This run uses the ASAP7 PDK with modified .lib files. The gates' delay, capacitance and power values were changed, so the results differ from those of the original ASAP7. The other PDK files (.lef, .gds, wire RC) are unchanged.

[config.mk]
export PLATFORM = asap7
export DESIGN_NAME = parking_lot_controller
export DESIGN_NICKNAME = d
export VERILOG_FILES = /design/src/rtl/parking_lot_controller.sv
export SDC_FILE = /design/constraint.sdc
export NUM_CORES = 1
export LEC_CHECK = 0
export BC_NLDM_LIB_FILES = /design/modified/asap7sc7p5t_AO_RVT_FF_nldm_211120.lib /design/modified/asap7sc7p5t_INVBUF_RVT_FF_nldm_220122.lib /design/modified/asap7sc7p5t_OA_RVT_FF_nldm_211120.lib /design/modified/asap7sc7p5t_SIMPLE_RVT_FF_nldm_211120.lib /design/modified/asap7sc7p5t_SEQ_RVT_FF_nldm_220123.lib
export BUFFER_PORTS_ARGS = -buffer_cell BUFx2_ASAP7_75t_R
export CAP_MARGIN = 30
export CORE_MARGIN = 1
export CORE_UTILIZATION = 48
export CORNER = BC
export DETAILED_ROUTE_END_ITERATION = 10
export PLACE_DENSITY = 0.74
export SKIP_CTS_REPAIR_TIMING = 1
export SYNTH_ARGS = -nofsm -noshare
export SYNTH_HDL_FRONTEND = slang
export SYNTH_SLANG_ARGS = --single-unit
export TNS_END_PERCENT = 5
[constraint.sdc]
# times in ps, capacitances in fF
create_clock -name clk -period 460 [get_ports clk]
set_input_delay 92 -clock clk [delete_from_list [all_inputs] [get_ports clk]]
set_output_delay 92 -clock clk [all_outputs]
set_load 1 [all_outputs]
[src/rtl/parking_lot_controller.sv]
// Occupancy manager for an 8-space car park.
// Gives each arriving car the lowest-numbered free space and frees a space when a car
// leaves. One FSM handles entry and exit requests one at a time, and exit wins a tie.
// The occupancy bit order matches exit_parking_lot, so both blocks can drive the
// location displays from the same decode.
//
// Ports
//   clk               system clock, rising edge
//   rst_n             asynchronous active-low reset
//   entry_req         car at entry gate; level, held until entry_grant/entry_reject
//   exit_req          car at exit gate; level, held until exit_ack/exit_err
//   exit_park_number  space being vacated; stable while exit_req is high
//   entry_grant       1-cycle pulse: a space was assigned
//   entry_reject      1-cycle pulse: lot full, no space assigned
//   entry_park_number assigned space; valid with entry_grant and held afterwards
//   exit_ack          1-cycle pulse: space released
//   exit_err          1-cycle pulse: named space was already free
//   occupancy         bit (7-n) set = space n occupied
//   free_count        number of free spaces, 0..8
//   full / empty      free_count == 0 / free_count == 8
module parking_lot_controller #(
  parameter int unsigned NUM_SPACES = 8,
  parameter int unsigned IDX_W      = 3
) (
  input  logic                  clk,
  input  logic                  rst_n,
  input  logic                  entry_req,
  input  logic                  exit_req,
  input  logic [IDX_W-1:0]      exit_park_number,
  output logic                  entry_grant,
  output logic                  entry_reject,
  output logic [IDX_W-1:0]      entry_park_number,
  output logic                  exit_ack,
  output logic                  exit_err,
  output logic [NUM_SPACES-1:0] occupancy,
  output logic [IDX_W:0]        free_count,
  output logic                  full,
  output logic                  empty
);

  localparam int unsigned CntW = IDX_W + 1;

  typedef enum logic [1:0] {StIdle, StAlloc, StExit, StRelease} state_e;

  state_e                state_q, state_d;
  // Records which request is waiting to be released: 1 = exit, 0 = entry.
  logic                  served_exit_q, served_exit_d;
  logic [NUM_SPACES-1:0] occ_d;
  logic [CntW-1:0]       free_d;
  logic [IDX_W-1:0]      park_d;
  logic                  grant_d, reject_d, ack_d, err_d;
  logic [IDX_W-1:0]      lowest_free;
  logic [IDX_W-1:0]      exit_bit;

  // Lowest free space number. The loop scans downward, so the last hit is the lowest.
  // The result is only used in StAlloc, and that state is never entered when the lot is full.
  always_comb begin
    lowest_free = '0;
    for (int i = int'(NUM_SPACES) - 1; i >= 0; i--) begin
      if (!occupancy[IDX_W'(int'(NUM_SPACES) - 1 - i)]) begin
        lowest_free = IDX_W'(i);
      end
    end
  end

  assign exit_bit = IDX_W'(NUM_SPACES - 1) - exit_park_number;

  always_comb begin
    state_d       = state_q;
    served_exit_d = served_exit_q;
    occ_d         = occupancy;
    free_d        = free_count;
    park_d        = entry_park_number;
    grant_d       = 1'b0;
    reject_d      = 1'b0;
    ack_d         = 1'b0;
    err_d         = 1'b0;

    unique case (state_q)
      StIdle: begin
        if (exit_req) begin
          // Exit goes first, so a full lot can make room for a waiting entry.
          served_exit_d = 1'b1;
          state_d       = StExit;
        end else if (entry_req) begin
          served_exit_d = 1'b0;
          if (full) begin
            reject_d = 1'b1;
            state_d  = StRelease;
          end else begin
            state_d = StAlloc;
          end
        end
      end
      StAlloc: begin
        occ_d[IDX_W'(NUM_SPACES - 1) - lowest_free] = 1'b1;
        free_d  = free_count - CntW'(1);
        park_d  = lowest_free;
        grant_d = 1'b1;
        state_d = StRelease;
      end
      StExit: begin
        if (occupancy[exit_bit]) begin
          occ_d[exit_bit] = 1'b0;
          free_d          = free_count + CntW'(1);
          ack_d           = 1'b1;
        end else begin
          err_d = 1'b1;
        end
        state_d = StRelease;
      end
      StRelease: begin
        // Wait here until the served request drops, so a held request is served only once.
        if (served_exit_q ? !exit_req : !entry_req) begin
          state_d = StIdle;
        end
      end
      default: state_d = StIdle;
    endcase
  end

  always_ff @(posedge clk or negedge rst_n) begin
    if (!rst_n) begin
      state_q           <= StIdle;
      served_exit_q     <= 1'b0;
      occupancy         <= '0;
      free_count        <= CntW'(NUM_SPACES);
      full              <= 1'b0;
      empty             <= 1'b1;
      entry_park_number <= '0;
      entry_grant       <= 1'b0;
      entry_reject      <= 1'b0;
      exit_ack          <= 1'b0;
      exit_err          <= 1'b0;
    end else begin
      state_q           <= state_d;
      served_exit_q     <= served_exit_d;
      occupancy         <= occ_d;
      free_count        <= free_d;
      // Computed from the next count, so full/empty change on the same edge as occupancy.
      full              <= (free_d == '0);
      empty             <= (free_d == CntW'(NUM_SPACES));
      entry_park_number <= park_d;
      entry_grant       <= grant_d;
      entry_reject      <= reject_d;
      exit_ack          <= ack_d;
      exit_err          <= err_d;
    end
  end

endmodule

[asap7_excerpts/config.mk]
# Excerpt of asap7/config.mk
# A value set with ?= is a default, which the design's own settings replace.
export DONT_USE_CELLS          = *x1p*_ASAP7* *xp*_ASAP7*
export DONT_USE_CELLS          += SDF* ICG*
export IO_PLACER_H             ?= M4
export IO_PLACER_V             ?= M5
export PLACE_DENSITY ?= 0.60
export MIN_ROUTING_LAYER       ?= M2
export MIN_CLK_ROUTING_LAYER   ?= M4
export MAX_ROUTING_LAYER       ?= M7
[asap7_excerpts/tech.lef]
# Excerpt of asap7/lef/asap7_tech_1x_201209.lef
LAYER M1
  TYPE ROUTING ;
  DIRECTION VERTICAL ;
  PITCH 0.036 ;
  WIDTH 0.018 ;
END M1
LAYER M2
  TYPE ROUTING ;
  DIRECTION HORIZONTAL ;
  WIDTH 0.018 ;
  PITCH 0.045 0.036 ;
END M2
LAYER M3
  TYPE ROUTING ;
  DIRECTION VERTICAL ;
  PITCH 0.036 ;
  WIDTH 0.018 ;
END M3
LAYER M4
  TYPE ROUTING ;
  DIRECTION HORIZONTAL ;
  PITCH 0.048 ;
  WIDTH 0.024 ;
END M4
LAYER M5
  TYPE ROUTING ;
  DIRECTION VERTICAL ;
  PITCH 0.048 ;
  WIDTH 0.024 ;
END M5
LAYER M6
  TYPE ROUTING ;
  DIRECTION HORIZONTAL ;
  PITCH 0.064 ;
  WIDTH 0.032 ;
END M6
LAYER M7
  TYPE ROUTING ;
  DIRECTION VERTICAL ;
  PITCH 0.064 ;
  WIDTH 0.032 ;
  TYPE ROUTING ;
  DIRECTION VERTICAL ;
END M7
# Excerpt of asap7/lef/asap7sc7p5t_28_R_1x_220121a.lef
SITE asap7sc7p5t
  CLASS CORE ;
  SIZE 0.054 BY 0.270 ;
END asap7sc7p5t
[asap7_excerpts/setRC.tcl]
# Excerpt of asap7/setRC.tcl
# kohm/um and fF/um, for estimates until the routed wires are extracted.
set_layer_rc -layer M2 -resistance 4.62311E-02 -capacitance 1.84542E-01
set_layer_rc -layer M3 -resistance 3.63251E-02 -capacitance 1.53955E-01
set_layer_rc -layer M4 -resistance 2.03083E-02 -capacitance 1.89434E-01
set_layer_rc -layer M5 -resistance 1.93005E-02 -capacitance 1.71593E-01
set_layer_rc -layer M6 -resistance 1.18619E-02 -capacitance 1.76146E-01
set_layer_rc -layer M7 -resistance 1.25311E-02 -capacitance 1.47030E-01
set_wire_rc -signal -resistance 3.23151E-02 -capacitance 1.73323E-01
set_wire_rc -clock -resistance 5.13971E-02 -capacitance 1.44549E-01
[asap7_excerpts/modified/cells.lib]
/* modified .lib (not the original values) */
/* Excerpt of the modified library that the flow read. It holds, for a selection of cell families,
   the type with the most total area after synthesis. Some cells of the worst setup path after
   synthesis are included. Some of that path's arcs have their delay table, with only the index
   points near the path's slews and loads. Of an arc's conditions, only those that set its delay on
   the path are kept. The other tables are samples, cut to their first index points. Units and
   nominal conditions, the same in each file, are given once. Other cells, attributes and tables are
   omitted. */
/* /design/modified/asap7sc7p5t_AO_RVT_FF_nldm_211120.lib (modified) */
library (asap7sc7p5t_AO_RVT_FF_nldm_211120) {
  delay_model : table_lookup;
  capacitive_load_unit (1,ff);
  leakage_power_unit : "1pW";
  time_unit : "1ps";
  voltage_unit : "1V";
  nom_voltage : 0.77;
  lu_table_template (delay_template_7x7_x1) {
    variable_1 : input_net_transition;
    variable_2 : total_output_net_capacitance;
  }
  cell (AO21x1_ASAP7_75t_R) {
    area : 0.08748;
    pin (Y) {
      direction : output;
      function : "(A1 * A2) + (B)";
      timing () {
        related_pin : "B";
        timing_sense : positive_unate;
        timing_type : combinational;
        when : "(!A1 * A2)";
        cell_fall (delay_template_7x7_x1) {
          index_1 ("10, 20");
          index_2 ("0.72, 1.44");
          values ( \
            "25.2781, 28.7081", \
            "28.5572, 32.0212" \
          );
        }
      }
    }
    pin (A1) {
      direction : input;
      capacitance : 0.675809;
    }
    pin (A2) {
      direction : input;
      capacitance : 0.691249;
    }
    pin (B) {
      direction : input;
      capacitance : 0.691565;
    }
  }
  cell (AOI21x1_ASAP7_75t_R) {
    area : 0.11664;
    leakage_power () {
      value : 40.3963;
    }
    pin (Y) {
      direction : output;
      function : "(!A1 * !B) + (!A2 * !B)";
    }
    pin (A1) {
      direction : input;
      capacitance : 1.35137;
    }
    pin (A2) {
      direction : input;
      capacitance : 1.18785;
    }
    pin (B) {
      direction : input;
      capacitance : 1.35337;
    }
  }
}
/* /design/modified/asap7sc7p5t_INVBUF_RVT_FF_nldm_220122.lib (modified) */
library (asap7sc7p5t_INVBUF_RVT_FF_nldm_211120) {
  lu_table_template (delay_template_7x7_x1) {
    variable_1 : input_net_transition;
    variable_2 : total_output_net_capacitance;
  }
  power_lut_template (power_template_7x7_x1) {
    variable_1 : input_transition_time;
    variable_2 : total_output_net_capacitance;
  }
  cell (BUFx2_ASAP7_75t_R) {
    area : 0.0729;
    leakage_power () {
      value : 46.0987;
    }
    pin (Y) {
      direction : output;
      function : "A";
      timing () {
        related_pin : "A";
        timing_sense : positive_unate;
        timing_type : combinational;
        cell_fall (delay_template_7x7_x1) {
          index_1 ("5, 10");
          index_2 ("1.44, 2.88, 5.76");
          values ( \
            "14.3328, 16.6979, 20.7805", \
            "16.0853, 18.4523, 22.5035" \
          );
        }
      }
    }
    pin (A) {
      direction : input;
      capacitance : 0.744384;
    }
  }
  cell (BUFx6f_ASAP7_75t_R) {
    area : 0.1458;
    pin (Y) {
      direction : output;
      function : "A";
      timing () {
        related_pin : "A";
        timing_sense : positive_unate;
        timing_type : combinational;
        cell_rise (delay_template_7x7_x1) {
          index_1 ("5, 10");
          index_2 ("5.76, 11.52, 23.04");
          values ( \
            "13.7798, 16.9229, 22.6958", \
            "15.4565, 18.5723, 24.3428" \
          );
        }
      }
    }
    pin (A) {
      direction : input;
      capacitance : 1.71978;
    }
  }
  cell (INVx1_ASAP7_75t_R) {
    area : 0.04374;
    leakage_power () {
      value : 25.4406;
    }
    pin (Y) {
      direction : output;
      function : "!A";
      timing () {
        related_pin : "A";
        timing_sense : negative_unate;
        timing_type : combinational;
        cell_rise (delay_template_7x7_x1) {
          index_1 ("5, 10");
          index_2 ("0.72, 1.44");
          values ( \
            "4.58177, 6.32393", \
            "5.88563, 7.80744" \
          );
        }
      }
      internal_power () {
        related_pin : "A";
        rise_power (power_template_7x7_x1) {
          index_1 ("5, 10");
          index_2 ("0.72, 1.44, 2.88");
          values ( \
            "0.252905, 0.260468, 0.266675", \
            "0.243504, 0.248056, 0.252663" \
          );
        }
      }
    }
    pin (A) {
      direction : input;
      capacitance : 0.840971;
    }
  }
}
/* /design/modified/asap7sc7p5t_OA_RVT_FF_nldm_211120.lib (modified) */
library (asap7sc7p5t_OA_RVT_FF_nldm_211120) {
  lu_table_template (delay_template_7x7_x1) {
    variable_1 : input_net_transition;
    variable_2 : total_output_net_capacitance;
  }
  power_lut_template (power_template_7x7_x1) {
    variable_1 : input_transition_time;
    variable_2 : total_output_net_capacitance;
  }
  cell (OA21x2_ASAP7_75t_R) {
    area : 0.10206;
    leakage_power () {
      value : 97.0823;
    }
    pin (Y) {
      direction : output;
      function : "(A1 * B) + (A2 * B)";
      timing () {
        related_pin : "A2";
        timing_sense : positive_unate;
        timing_type : combinational;
        cell_fall (delay_template_7x7_x1) {
          index_1 ("20, 40, 80");
          index_2 ("1.44, 2.88, 5.76");
          values ( \
            "22.9908, 25.6323, 30.0716", \
            "28.0566, 30.8081, 35.3549", \
            "35.3692, 38.2573, 42.8707" \
          );
        }
      }
      internal_power () {
        related_pin : "B";
        when : "(!A1 * A2)";
        rise_power (power_template_7x7_x1) {
          index_1 ("5, 10, 20");
          index_2 ("1.44, 2.88");
          values ( \
            "0.256476, 0.268345", \
            "0.249507, 0.260588", \
            "0.243889, 0.251819" \
          );
        }
      }
    }
    pin (A1) {
      direction : input;
      capacitance : 0.748212;
    }
    pin (A2) {
      direction : input;
      capacitance : 0.784673;
    }
    pin (B) {
      direction : input;
      capacitance : 0.769948;
    }
  }
}
/* /design/modified/asap7sc7p5t_SIMPLE_RVT_FF_nldm_211120.lib (modified) */
library (asap7sc7p5t_SIMPLE_RVT_FF_nldm_250407) {
  lu_table_template (delay_template_7x7) {
    variable_1 : input_net_transition;
    variable_2 : total_output_net_capacitance;
  }
  cell (AND2x2_ASAP7_75t_R) {
    area : 0.08748;
    cell_leakage_power : 49.3503;
    leakage_power () {
      value : 49.3503;
    }
    pin (Y) {
      direction : output;
      function : "(A * B)";
      timing () {
        related_pin : "A";
        timing_sense : positive_unate;
        timing_type : combinational;
        cell_rise (delay_template_7x7) {
          index_1 ("5, 10");
          index_2 ("1.44, 2.88");
          values ( \
            "18.0316, 21.1191", \
            "19.2351, 22.3197" \
          );
        }
      }
    }
    pin (A) {
      direction : input;
      capacitance : 0.576838;
    }
    pin (B) {
      direction : input;
      capacitance : 0.588551;
    }
  }
  cell (NAND2x1_ASAP7_75t_R) {
    area : 0.08748;
    cell_leakage_power : 67.181;
    leakage_power () {
      value : 67.181;
    }
    pin (Y) {
      direction : output;
      function : "(!A) + (!B)";
      timing () {
        related_pin : "A";
        timing_sense : negative_unate;
        timing_type : combinational;
        cell_rise (delay_template_7x7) {
          index_1 ("5, 10");
          index_2 ("0.72, 1.44, 2.88");
          values ( \
            "6.7468, 8.48876, 11.8749", \
            "8.17276, 9.92513, 13.3343" \
          );
        }
      }
    }
    pin (A) {
      direction : input;
      capacitance : 1.31636;
    }
    pin (B) {
      direction : input;
      capacitance : 1.31827;
    }
  }
  cell (NOR2x1_ASAP7_75t_R) {
    area : 0.08748;
    cell_leakage_power : 44.038;
    leakage_power () {
      value : 44.038;
    }
    pin (Y) {
      direction : output;
      function : "(!A * !B)";
      timing () {
        related_pin : "B";
        timing_sense : negative_unate;
        timing_type : combinational;
        cell_fall (delay_template_7x7) {
          index_1 ("10, 20");
          index_2 ("0.72, 1.44, 2.88");
          values ( \
            "8.79624, 11.2497, 15.5982", \
            "10.9248, 14.1689, 19.3568" \
          );
        }
      }
    }
    pin (A) {
      direction : input;
      capacitance : 1.25286;
    }
    pin (B) {
      direction : input;
      capacitance : 1.26982;
    }
  }
  cell (OR3x1_ASAP7_75t_R) {
    area : 0.08748;
    cell_leakage_power : 69.8944;
    leakage_power () {
      value : 69.8944;
    }
    pin (Y) {
      direction : output;
      function : "(A) + (B) + (C)";
      timing () {
        related_pin : "A";
        timing_sense : positive_unate;
        timing_type : combinational;
        cell_rise (delay_template_7x7) {
          index_1 ("5, 10");
          index_2 ("0.72, 1.44, 2.88");
          values ( \
            "11.2836, 13.6347, 18.0414", \
            "12.8732, 15.2272, 19.6423" \
          );
        }
      }
    }
    pin (A) {
      direction : input;
      capacitance : 0.594862;
    }
    pin (B) {
      direction : input;
      capacitance : 0.558;
    }
    pin (C) {
      direction : input;
      capacitance : 0.588104;
    }
  }
  cell (TIEHIx1_ASAP7_75t_R) {
    area : 0.04374;
    cell_leakage_power : 0.700525;
    leakage_power () {
      value : 0.700525;
    }
    pin (H) {
      direction : output;
      function : "1";
    }
  }
  cell (XNOR2x2_ASAP7_75t_R) {
    area : 0.16038;
    cell_leakage_power : 151.278;
    leakage_power () {
      value : 151.278;
    }
    pin (Y) {
      direction : output;
      function : "(A * B) + (!A * !B)";
      timing () {
        related_pin : "B";
        timing_sense : non_unate;
        timing_type : combinational;
        cell_rise (delay_template_7x7) {
          index_1 ("10, 20");
          index_2 ("1.44, 2.88, 5.76");
          values ( \
            "24.5752, 27.1359, 31.7315", \
            "27.552, 30.1111, 34.7102" \
          );
        }
      }
    }
    pin (A) {
      direction : input;
      capacitance : 1.13635;
    }
    pin (B) {
      direction : input;
      capacitance : 1.06506;
    }
  }
}
/* /design/modified/asap7sc7p5t_SEQ_RVT_FF_nldm_220123.lib (modified) */
library (asap7sc7p5t_SEQ_RVT_FF_nldm_220123) {
  lu_table_template (delay_template_7x7) {
    variable_1 : input_net_transition;
    variable_2 : total_output_net_capacitance;
  }
  power_lut_template (passive_power_template_7x1) {
    variable_1 : input_transition_time;
  }
  cell (DFFASRHQNx1_ASAP7_75t_R) {
    area : 0.37908;
    leakage_power () {
      value : 190.671;
    }
    pin (QN) {
      direction : output;
      function : "IQN";
      timing () {
        related_pin : "CLK";
        timing_sense : non_unate;
        timing_type : rising_edge;
        cell_rise (delay_template_7x7) {
          index_1 ("5, 10, 20");
          index_2 ("0.72, 1.44, 2.88");
          values ( \
            "42.8549, 46.9519, 53.7143", \
            "44.6124, 48.7212, 55.4867", \
            "47.7535, 51.8627, 58.6277" \
          );
        }
      }
    }
    pin (CLK) {
      direction : input;
      capacitance : 0.704413;
      internal_power () {
        when : "(!D * !RESETN * !SETN * !QN)";
        rise_power (passive_power_template_7x1) {
          index_1 ("5, 10");
          values ( \
            "0.30774, 0.303287" \
          );
        }
      }
    }
    pin (D) {
      direction : input;
      capacitance : 0.872801;
    }
    pin (RESETN) {
      direction : input;
      capacitance : 1.12407;
    }
    pin (SETN) {
      direction : input;
      capacitance : 1.63024;
    }
    ff (IQN,IQNN) {
      clear : "!SETN";
      clocked_on : "CLK";
      next_state : "!D";
      preset : "!RESETN";
    }
  }
}
(results with the modified .lib)
; ---- Yosys cells after proc, flatten, opt, wreduce, memory -nomap -nowiden
; Index checks and enable logic that the tools add are counted.
[classes]
add_sub_neg = 4
n_mul = 0
n_div = 0
n_lt_le_gt_ge = 4
eq_ne = 7
shifts = 0
n_mux = 31
bitwise_logic = 3
reduce_logical = 12
[ops]
columns = operator, n
row1 = 8-bit case mux with 2 select lines, 1
row2 = 1-bit two-way mux, 15
row3 = 3-bit two-way mux, 4
row4 = 8-bit bitwise AND, 1
row5 = 3-bit by 4-bit < comparator with 1-bit output (second input constant), 2
row6 = 2-bit two-way mux, 4
row7 = 8-bit two-way mux, 1
row8 = 8-bit NOT, 1
row9 = 8-bit bitwise OR, 1
row10 = 4-bit case mux with 2 select lines, 1
row11 = 1-bit demux with 3-bit select, 2
row12 = 3-bit by 1-bit >= comparator with 1-bit output (second input constant), 2
row13 = 2-bit case mux with 3 select lines, 1
row14 = 2-bit AND reduction, 3
row15 = 3-bit subtractor (first input constant), 2
row16 = 4-bit by 1-bit adder with 4-bit output (second input constant), 1
row17 = 2-bit equality test (second input constant), 2
row18 = 4-bit equality test (second input constant), 1
row19 = 4-bit logical NOT, 1
row20 = 4-bit two-way mux, 1
row21 = 2-bit inequality test (second input constant), 2
row22 = 2-bit nonzero test, 2
row23 = 4-bit by 1-bit subtractor with 4-bit output (second input constant), 1
row24 = 1-bit binary-select mux with 3-bit select, 1
row25 = 6 further kinds, 8
[word_totals]
regBits = 24
latch_bits = 0
ramBits = 0
romBits = 0
output_inout_bits = 21
elab_cells = 72
memories = 0

; ---- Logic depth before layout (Yosys ltp)
[logic_depth]
word_depth = 11
mapped_depth = 8
depth_no_buf = 6

; ---- Worst setup path after synthesis
; Ideal clock, no wire load.
[synth_path]
kind = input-to-reg
startpoint = in exit_park_number[0]
endpoint = reg free_count[1]
setup_ps = 17.2
arrival_time_ps = 271.1
required_time_ps = 442.8
setup_slack_ps = 171.6
path_stages = 8
cell_sequence = BUFx6f > NOR2x1 > AO21x1 > AO21x2 > OA21x2 > BUFx2 > AO21x1 > XNOR2x2
[synth_via]
elab_chain_cells = 5
[synth_lines]
columns = element, line
row1 = from (decl), 29  ; input logic [IDX_W-1:0] exit_park_number,
row2 = 3-bit subtractor, 66  ; assign exit_bit = IDX_W'(NUM_SPACES - 1) - exit_park_number;
row3 = 1-bit binary-select mux with 3-bit select, 103  ; if (occupancy[exit_bit]) begin
row4 = 1-bit two-way mux (implied by the code), 103
row5 = 4-bit two-way mux, 103
row6 = 4-bit case mux with 2 select lines, 79  ; unique case (state_q)
row7 = net free_d[1], 49  ; logic [CntW-1:0] free_d;
row8 = to (signal assigned), 127  ; free_count <= CntW'(NUM_SPACES);
row9 = to (signal assigned), 139  ; free_count <= free_d;
row10 = to (decl), 36  ; output logic [IDX_W:0] free_count,
; The timed path passes the listed nets, and every way through them passes these cells. The select of a mux whose other input is x is not followed.
; A chain may end at the register's enable or synchronous reset.

; ---- Worst setup path after layout
[layout_path]
startpoint = reg state_q[0]
endpoint = reg empty
[layout_via]
elab_chain_cells = 3
[layout_lines]
columns = element, line
row1 = from (decl), 45  ; state_e state_q, state_d;
row2 = from (signal assigned), 124  ; state_q <= StIdle;
row3 = from (signal assigned), 136  ; state_q <= state_d;
row4 = 2-bit equality test or 2-bit by 1-bit equality test with 1-bit output (tied branches), 79
row5 = 4-bit case mux with 2 select lines *, 79
row6 = 4-bit equality test *, 142  ; empty <= (free_d == CntW'(NUM_SPACES));
row7 = to (signal assigned), 142
row8 = to (decl), 38  ; output logic empty
; Mark *: on every way between the ends. The rest lies on a longest branch, timed or not.

; ---- The excerpt's cells in the synthesized netlist
[synth_cell_usage]
columns = cell, n, total_area_um2
row1 = DFFASRHQNx1, 24, 9.098
row2 = INVx1, 28, 1.225
row3 = OA21x2, 8, 0.816
row4 = XNOR2x2, 5, 0.802
row5 = AND2x2, 8, 0.700
row6 = AOI21x1, 6, 0.700
row7 = AO21x1, 7, 0.612
row8 = NOR2x1, 6, 0.525
row9 = NAND2x1, 5, 0.437
row10 = OR3x1, 2, 0.175
row11 = BUFx2, 2, 0.146
row12 = BUFx6f, 1, 0.146
row13 = TIEHIx1, 1, 0.044
row14 = other types (14), 27, 3.310
row15 = total, 130, 18.735

; ---- Slew, load and delay along the worst setup path after synthesis
; Ideal clock, no wire load.
[synth_path_start]
kind = input-to-reg
input_arrival_ps = 92.0
[synth_arcs]
columns = cell, pins, edges, in_slew_ps, fanout, load_cap_fF, arc_delay_ps, t_out_ps
row1 = BUFx6f, A -> Y, rise -> rise, 0.0, 10, 9.31, 14.1, 106.1
row2 = NOR2x1, B -> Y, rise -> fall, 13.5, 1, 0.69, 9.4, 115.5
row3 = AO21x1, B -> Y, fall -> fall, 17.2, 1, 0.69, 27.5, 143.0
row4 = AO21x2, A2 -> Y, fall -> fall, 11.4, 3, 4.12, 35.7, 178.7
row5 = OA21x2, A2 -> Y, fall -> fall, 23.3, 1, 0.74, 22.6, 201.2
row6 = BUFx2, A -> Y, fall -> fall, 7.2, 5, 4.00, 19.1, 220.3
row7 = AO21x1, A2 -> Y, fall -> fall, 14.0, 1, 0.96, 26.2, 246.5
row8 = XNOR2x2, B -> Y, fall -> rise, 13.5, 1, 0.87, 24.6, 271.1
[synth_capture]
arrival_time_ps = 271.1
required_time_ps = 442.8
setup_slack_ps = 171.6

(results with the modified .lib)
==> metrics.md <==
| Metric | Value |
|---|---|
| Run status | `finished clean` |
| Internal power | `0.000257 W` |
| Relative contribution of the clock network to total power | `10.5%` |
| Vert. Die Dim | `8.25 µm` |
| Yosys synthesis warning count | `1` |
| Critical path endpoint category | `flip-flop` |
| Standard-cell rows | `22` |
| CP Cell Sequence | `INVx1 -> AND4x1 -> XNOR2x2 -> AO22x1 -> AO21x1 -> AOI211x1` |
| Worst reg2reg path endpoint | `empty$_DFF_PN1_` |
| Power density over the cells | `between 15,000 and 20,000 nW/µm²` |
| Highest ir drop seen on vdd | `~4700 µV` |
| Max frequency | `3580 MHz` |
| Final Hold Violating Endpoints | `0` |
| Aggregate global routing overflow | `0` |
| Maximum number of pins on one net before global-route repair | `25` |
| Pin slew with the least headroom to its limit | `118 ps` |
| Final worst-path cycle share | `60.6%` |
| Gp weighted congestion | `0.502` |
| Clock slew seen by the registers of the worst setup and hold paths | `roughly 43 ps` |
| Fraction of synthesis flops using an asynchronous set or reset pin | `100%` |
| Most Crowded Layer GR | `M3` |
| M2 Usage GRT | `around an eighth` |
| Reported net switching power | `0.000180 W` |
| Power Total | `about 0.00044 W` |
| Clock insertion delay at the later pin of the skew report | `45 ps` |
| Post-detailed-route via-to-cell ratio | `5.59` |
| Fraction of final layout cells with drive strength greater than 1 | `between 30 and 40%` |
| TritonCTS Sinks | `24` |
| Unrepaired setup endpoints after global routing | `false` |
| Via count of the first global-routing pass | `1,266` |
| Portion of the post-synthesis area used by sequential elements | `about 49%` |
| Number of CTS-inserted buffers | `3` |
| Die width | `8.25 µm` |
| Starting utilization of the core area | `50.8%` |
| Clock tree from TritonCTS | `done` |
| Initial DRT Pass Iterations | `2` |
| GR M3 Demand/Resource | `around 14%` |
| Category of the worst setup path launch point | `flip-flop` |
| Final setup TNS | `0 ps` |
| Tightest Hold Check Type | `flip-flop to flip-flop` |
| Number of H-tree levels | `1` |
| Reported leakage power | `8.60 nW` |
| Total of buffers placed on input and output ports | `27` |
| I/O pins | `28` |
| Number of buffers on the longest clock path | `2` |
| Routed Antenna Nets | `0` |
| Internal reg-to-reg setup slack | `181 ps` |
| Slack of the critical path | `~180 ps` |
| Finish-stage setup viols | `0` |
| Fraction of power spent switching nets | `41.2%` |
| Required time of the critical path | `about 500 ps` |
| Slowest cell on the critical path | `DFFASRHQNx1_ASAP7_75t_R` |
| Final standard cell count with taps included and fillers excluded | `roughly 230` |
| Final routed DRC violation total | `0` |
| Kind of cell adding the most delay to the critical path | `compound AO/OA/AOI/OAI gates` |
| Number of nets in the layout | `~190` |
| Crit Path Max Fanout | `7` |
| Hold Slack | `about 47 ps` |
| Total of flip-flops plus latches after synthesis | `24` |
| Clock root buffer | `BUFx2_ASAP7_75t_R` |
| Mean instance size in the synthesized netlist | `roughly 0.14 µm²` |
| WP buf/inv | `1` |
| Total routed wirelength | `321 µm` |
| Routing usage on M4 | `~2.0%` |
| Count of cells along the worst register-to-register path | `6` |
| Start point of the worst min-delay path | `entry_park_number[1]$_DFFE_PN0P_` |
| GR Util All Layers | `6.28%` |
| Max incr delay on CP | `76 ps` |
| Layout-stage area growth over the synthesis result | `22.8%` |
| Portion of total power attributed to combinational logic | `53.2%` |
| Share of total power in sequential cells | `36.3%` |
| Pre-CTS setup slack | `154 ps` |
| Starting DRC count in detailed routing | `18` |
| Detail-routed net length per standard cell | `1.43 µm` |
| Data arrival at the endpoint of the critical path | `308 ps` |
| Worst hold endpoint | `entry_park_number[1]$_DFFE_PN0P_` |
| Post-synthesis instance total | `130` |
| Critical R2R Launch | `state_q[0]$_DFFE_PN0P_` |
| Wire length of the first global-routing pass | `547 µm` |
| DP Cell Count | `221` |
| WS Path Type | `flip-flop to flip-flop` |
| Hold Path Depth | `1` |
| Time the final worst path needs with I/O delays and setup | `roughly 280 ps` |
| Number of distinct library cells after synthesis | `27` |
| Die outline area | `68.0 µm²` |
| Synth Flop Type | `DFFASRHQNx1_ASAP7_75t_R` |
| Cell area after synthesis | `18.7 µm²` |
| Pins Over Slew Limit | `0` |
| Floorplan Core Area | `between 30 and 40 µm²` |
| Max-cap viol count | `0` |
| Worst clock skew | `4.73 ps` |
| Vias after detailed routing | `approximately 1,300` |
| Headroom to the max-slew limit | `between 60% and 70%` |
| Number of antenna repair diodes | `0` |
| Hpwl dp | `261 µm` |
-- placed cells by master (no fill, tap or decap), drive strengths merged --
cell | Yosys | final
AND2 | 9 | 9
AND3 | 3 | 3
AND4 | 3 | 3
AO21 | 9 | 9
AO22 | 1 | 1
AOI21 | 6 | 6
AOI211 | 2 | 2
AOI22 | 3 | 3
BUF | 3 | 30
DFFASRHQN | 24 | 24
INV | 28 | 29
NAND2 | 5 | 5
NOR2 | 8 | 8
OA21 | 8 | 8
OA211 | 3 | 3
OAI21 | 2 | 2
OAI22 | 2 | 2
OR2 | 1 | 1
OR3 | 2 | 2
OR4 | 1 | 1
OR5 | 1 | 1
TIEHI | 1 | 24
XNOR2 | 5 | 5
-- power by group through the flow --
stage               logic [W]  registers, W  clock network (W)
finish               0.000233      0.000159          0.0000461
global route         0.000243      0.000162          0.0000488
CTS                  0.000234      0.000159          0.0000465
detailed placement   0.000234      0.000161                  0
global placement     0.000232      0.000160                  0
floorplan            0.000189      0.000152                  0
-- registers in the layout, summed over array words and instances (netlist names) --
name / flops
entry_park_number: 3
exit_err: 1
served_exit_q: 1
exit_ack: 1
free_count: 4
entry_reject: 1
occupancy: 8
full: 1
state_q: 2
empty: 1
entry_grant: 1
-- cell type report --
| type | instances | area (µm²) |
|---|---|---|
| clock inverter | 1 | 0.0875 |
| sequential | 24 | 9.10 |
| tie | 24 | 1.05 |
| fill | 210 | 13.9 |
| timing repair buffer | 27 | 1.97 |
| clock buffer | 3 | 0.219 |
| inverter | 28 | 1.22 |
| tap | 44 | 1.28 |
| multi-input combinational | 74 | 8.08 |
-- worst max-delay path by stage --
stage                           start                      end  slack (ps)  cells after the start
2_1_floorplan     exit_park_number[0]  free_count[1]$_DFF_PN0_         172                      8
6_report       state_q[0]$_DFFE_PN0P_          empty$_DFF_PN1_         181                      6
5_1_grt        state_q[0]$_DFFE_PN0P_          empty$_DFF_PN1_         174                      6
3_3_place_gp      exit_park_number[2]           full$_DFF_PN0_         159                      7
4_1_cts        state_q[0]$_DFFE_PN0P_          empty$_DFF_PN1_         182                      6
3_5_place_dp      exit_park_number[2]           full$_DFF_PN0_         154                      7
-- metal layers --
metal	routed length, µm	up-vias	part of all wire (%)
M6	0	0	0
M2	114	669	36
M3	168	75	52
M7	0	-	0
M4	27	16	8.4
M1	-	498	-
M5	11	0	3.4
-- metrics by stage --
stage	instance area, µm²	util (%)
6_report	23.0	62.4
5_1_grt	23.0	62.4
4_1_cts	23.0	62.4
3_5_place_dp	22.7	61.5
3_3_place_gp	22.7	61.5
2_1_floorplan	19.7	-
-- cells by family after synthesis --
kind of cell | count (synthesis) | synth area share (%)
AOI/OAI and AO/OA | 36 | 22.0
xor gates and xnor gates | 5 | 4.28
buffers and inverters | 31 | 8.09
other | 1 | 0.233
and+or+nand+nor | 33 | 16.8
DFF | 24 | 48.6
-- cell usage after synthesis, types with 3 or more instances --
| cell type | number | area share (%) |
|---|---|---|
| OA211x2_ASAP7_75t_R | 3 | 1.9 |
| OA21x2_ASAP7_75t_R | 8 | 4.4 |
| INVx1_ASAP7_75t_R | 28 | 6.5 |
| AO21x1_ASAP7_75t_R | 7 | 3.3 |
| AOI21x1_ASAP7_75t_R | 6 | 3.7 |
| AND4x1_ASAP7_75t_R | 3 | 1.6 |
| NOR2x1_ASAP7_75t_R | 6 | 2.8 |
| AND3x1_ASAP7_75t_R | 3 | 1.4 |
| AND2x2_ASAP7_75t_R | 8 | 3.7 |
| DFFASRHQNx1_ASAP7_75t_R | 24 | 49 |
| XNOR2x2_ASAP7_75t_R | 5 | 4.3 |
| AOI22x1_ASAP7_75t_R | 3 | 2.3 |
| NAND2x1_ASAP7_75t_R | 5 | 2.3 |
Note: power is estimated with default switching activity, not from simulation.
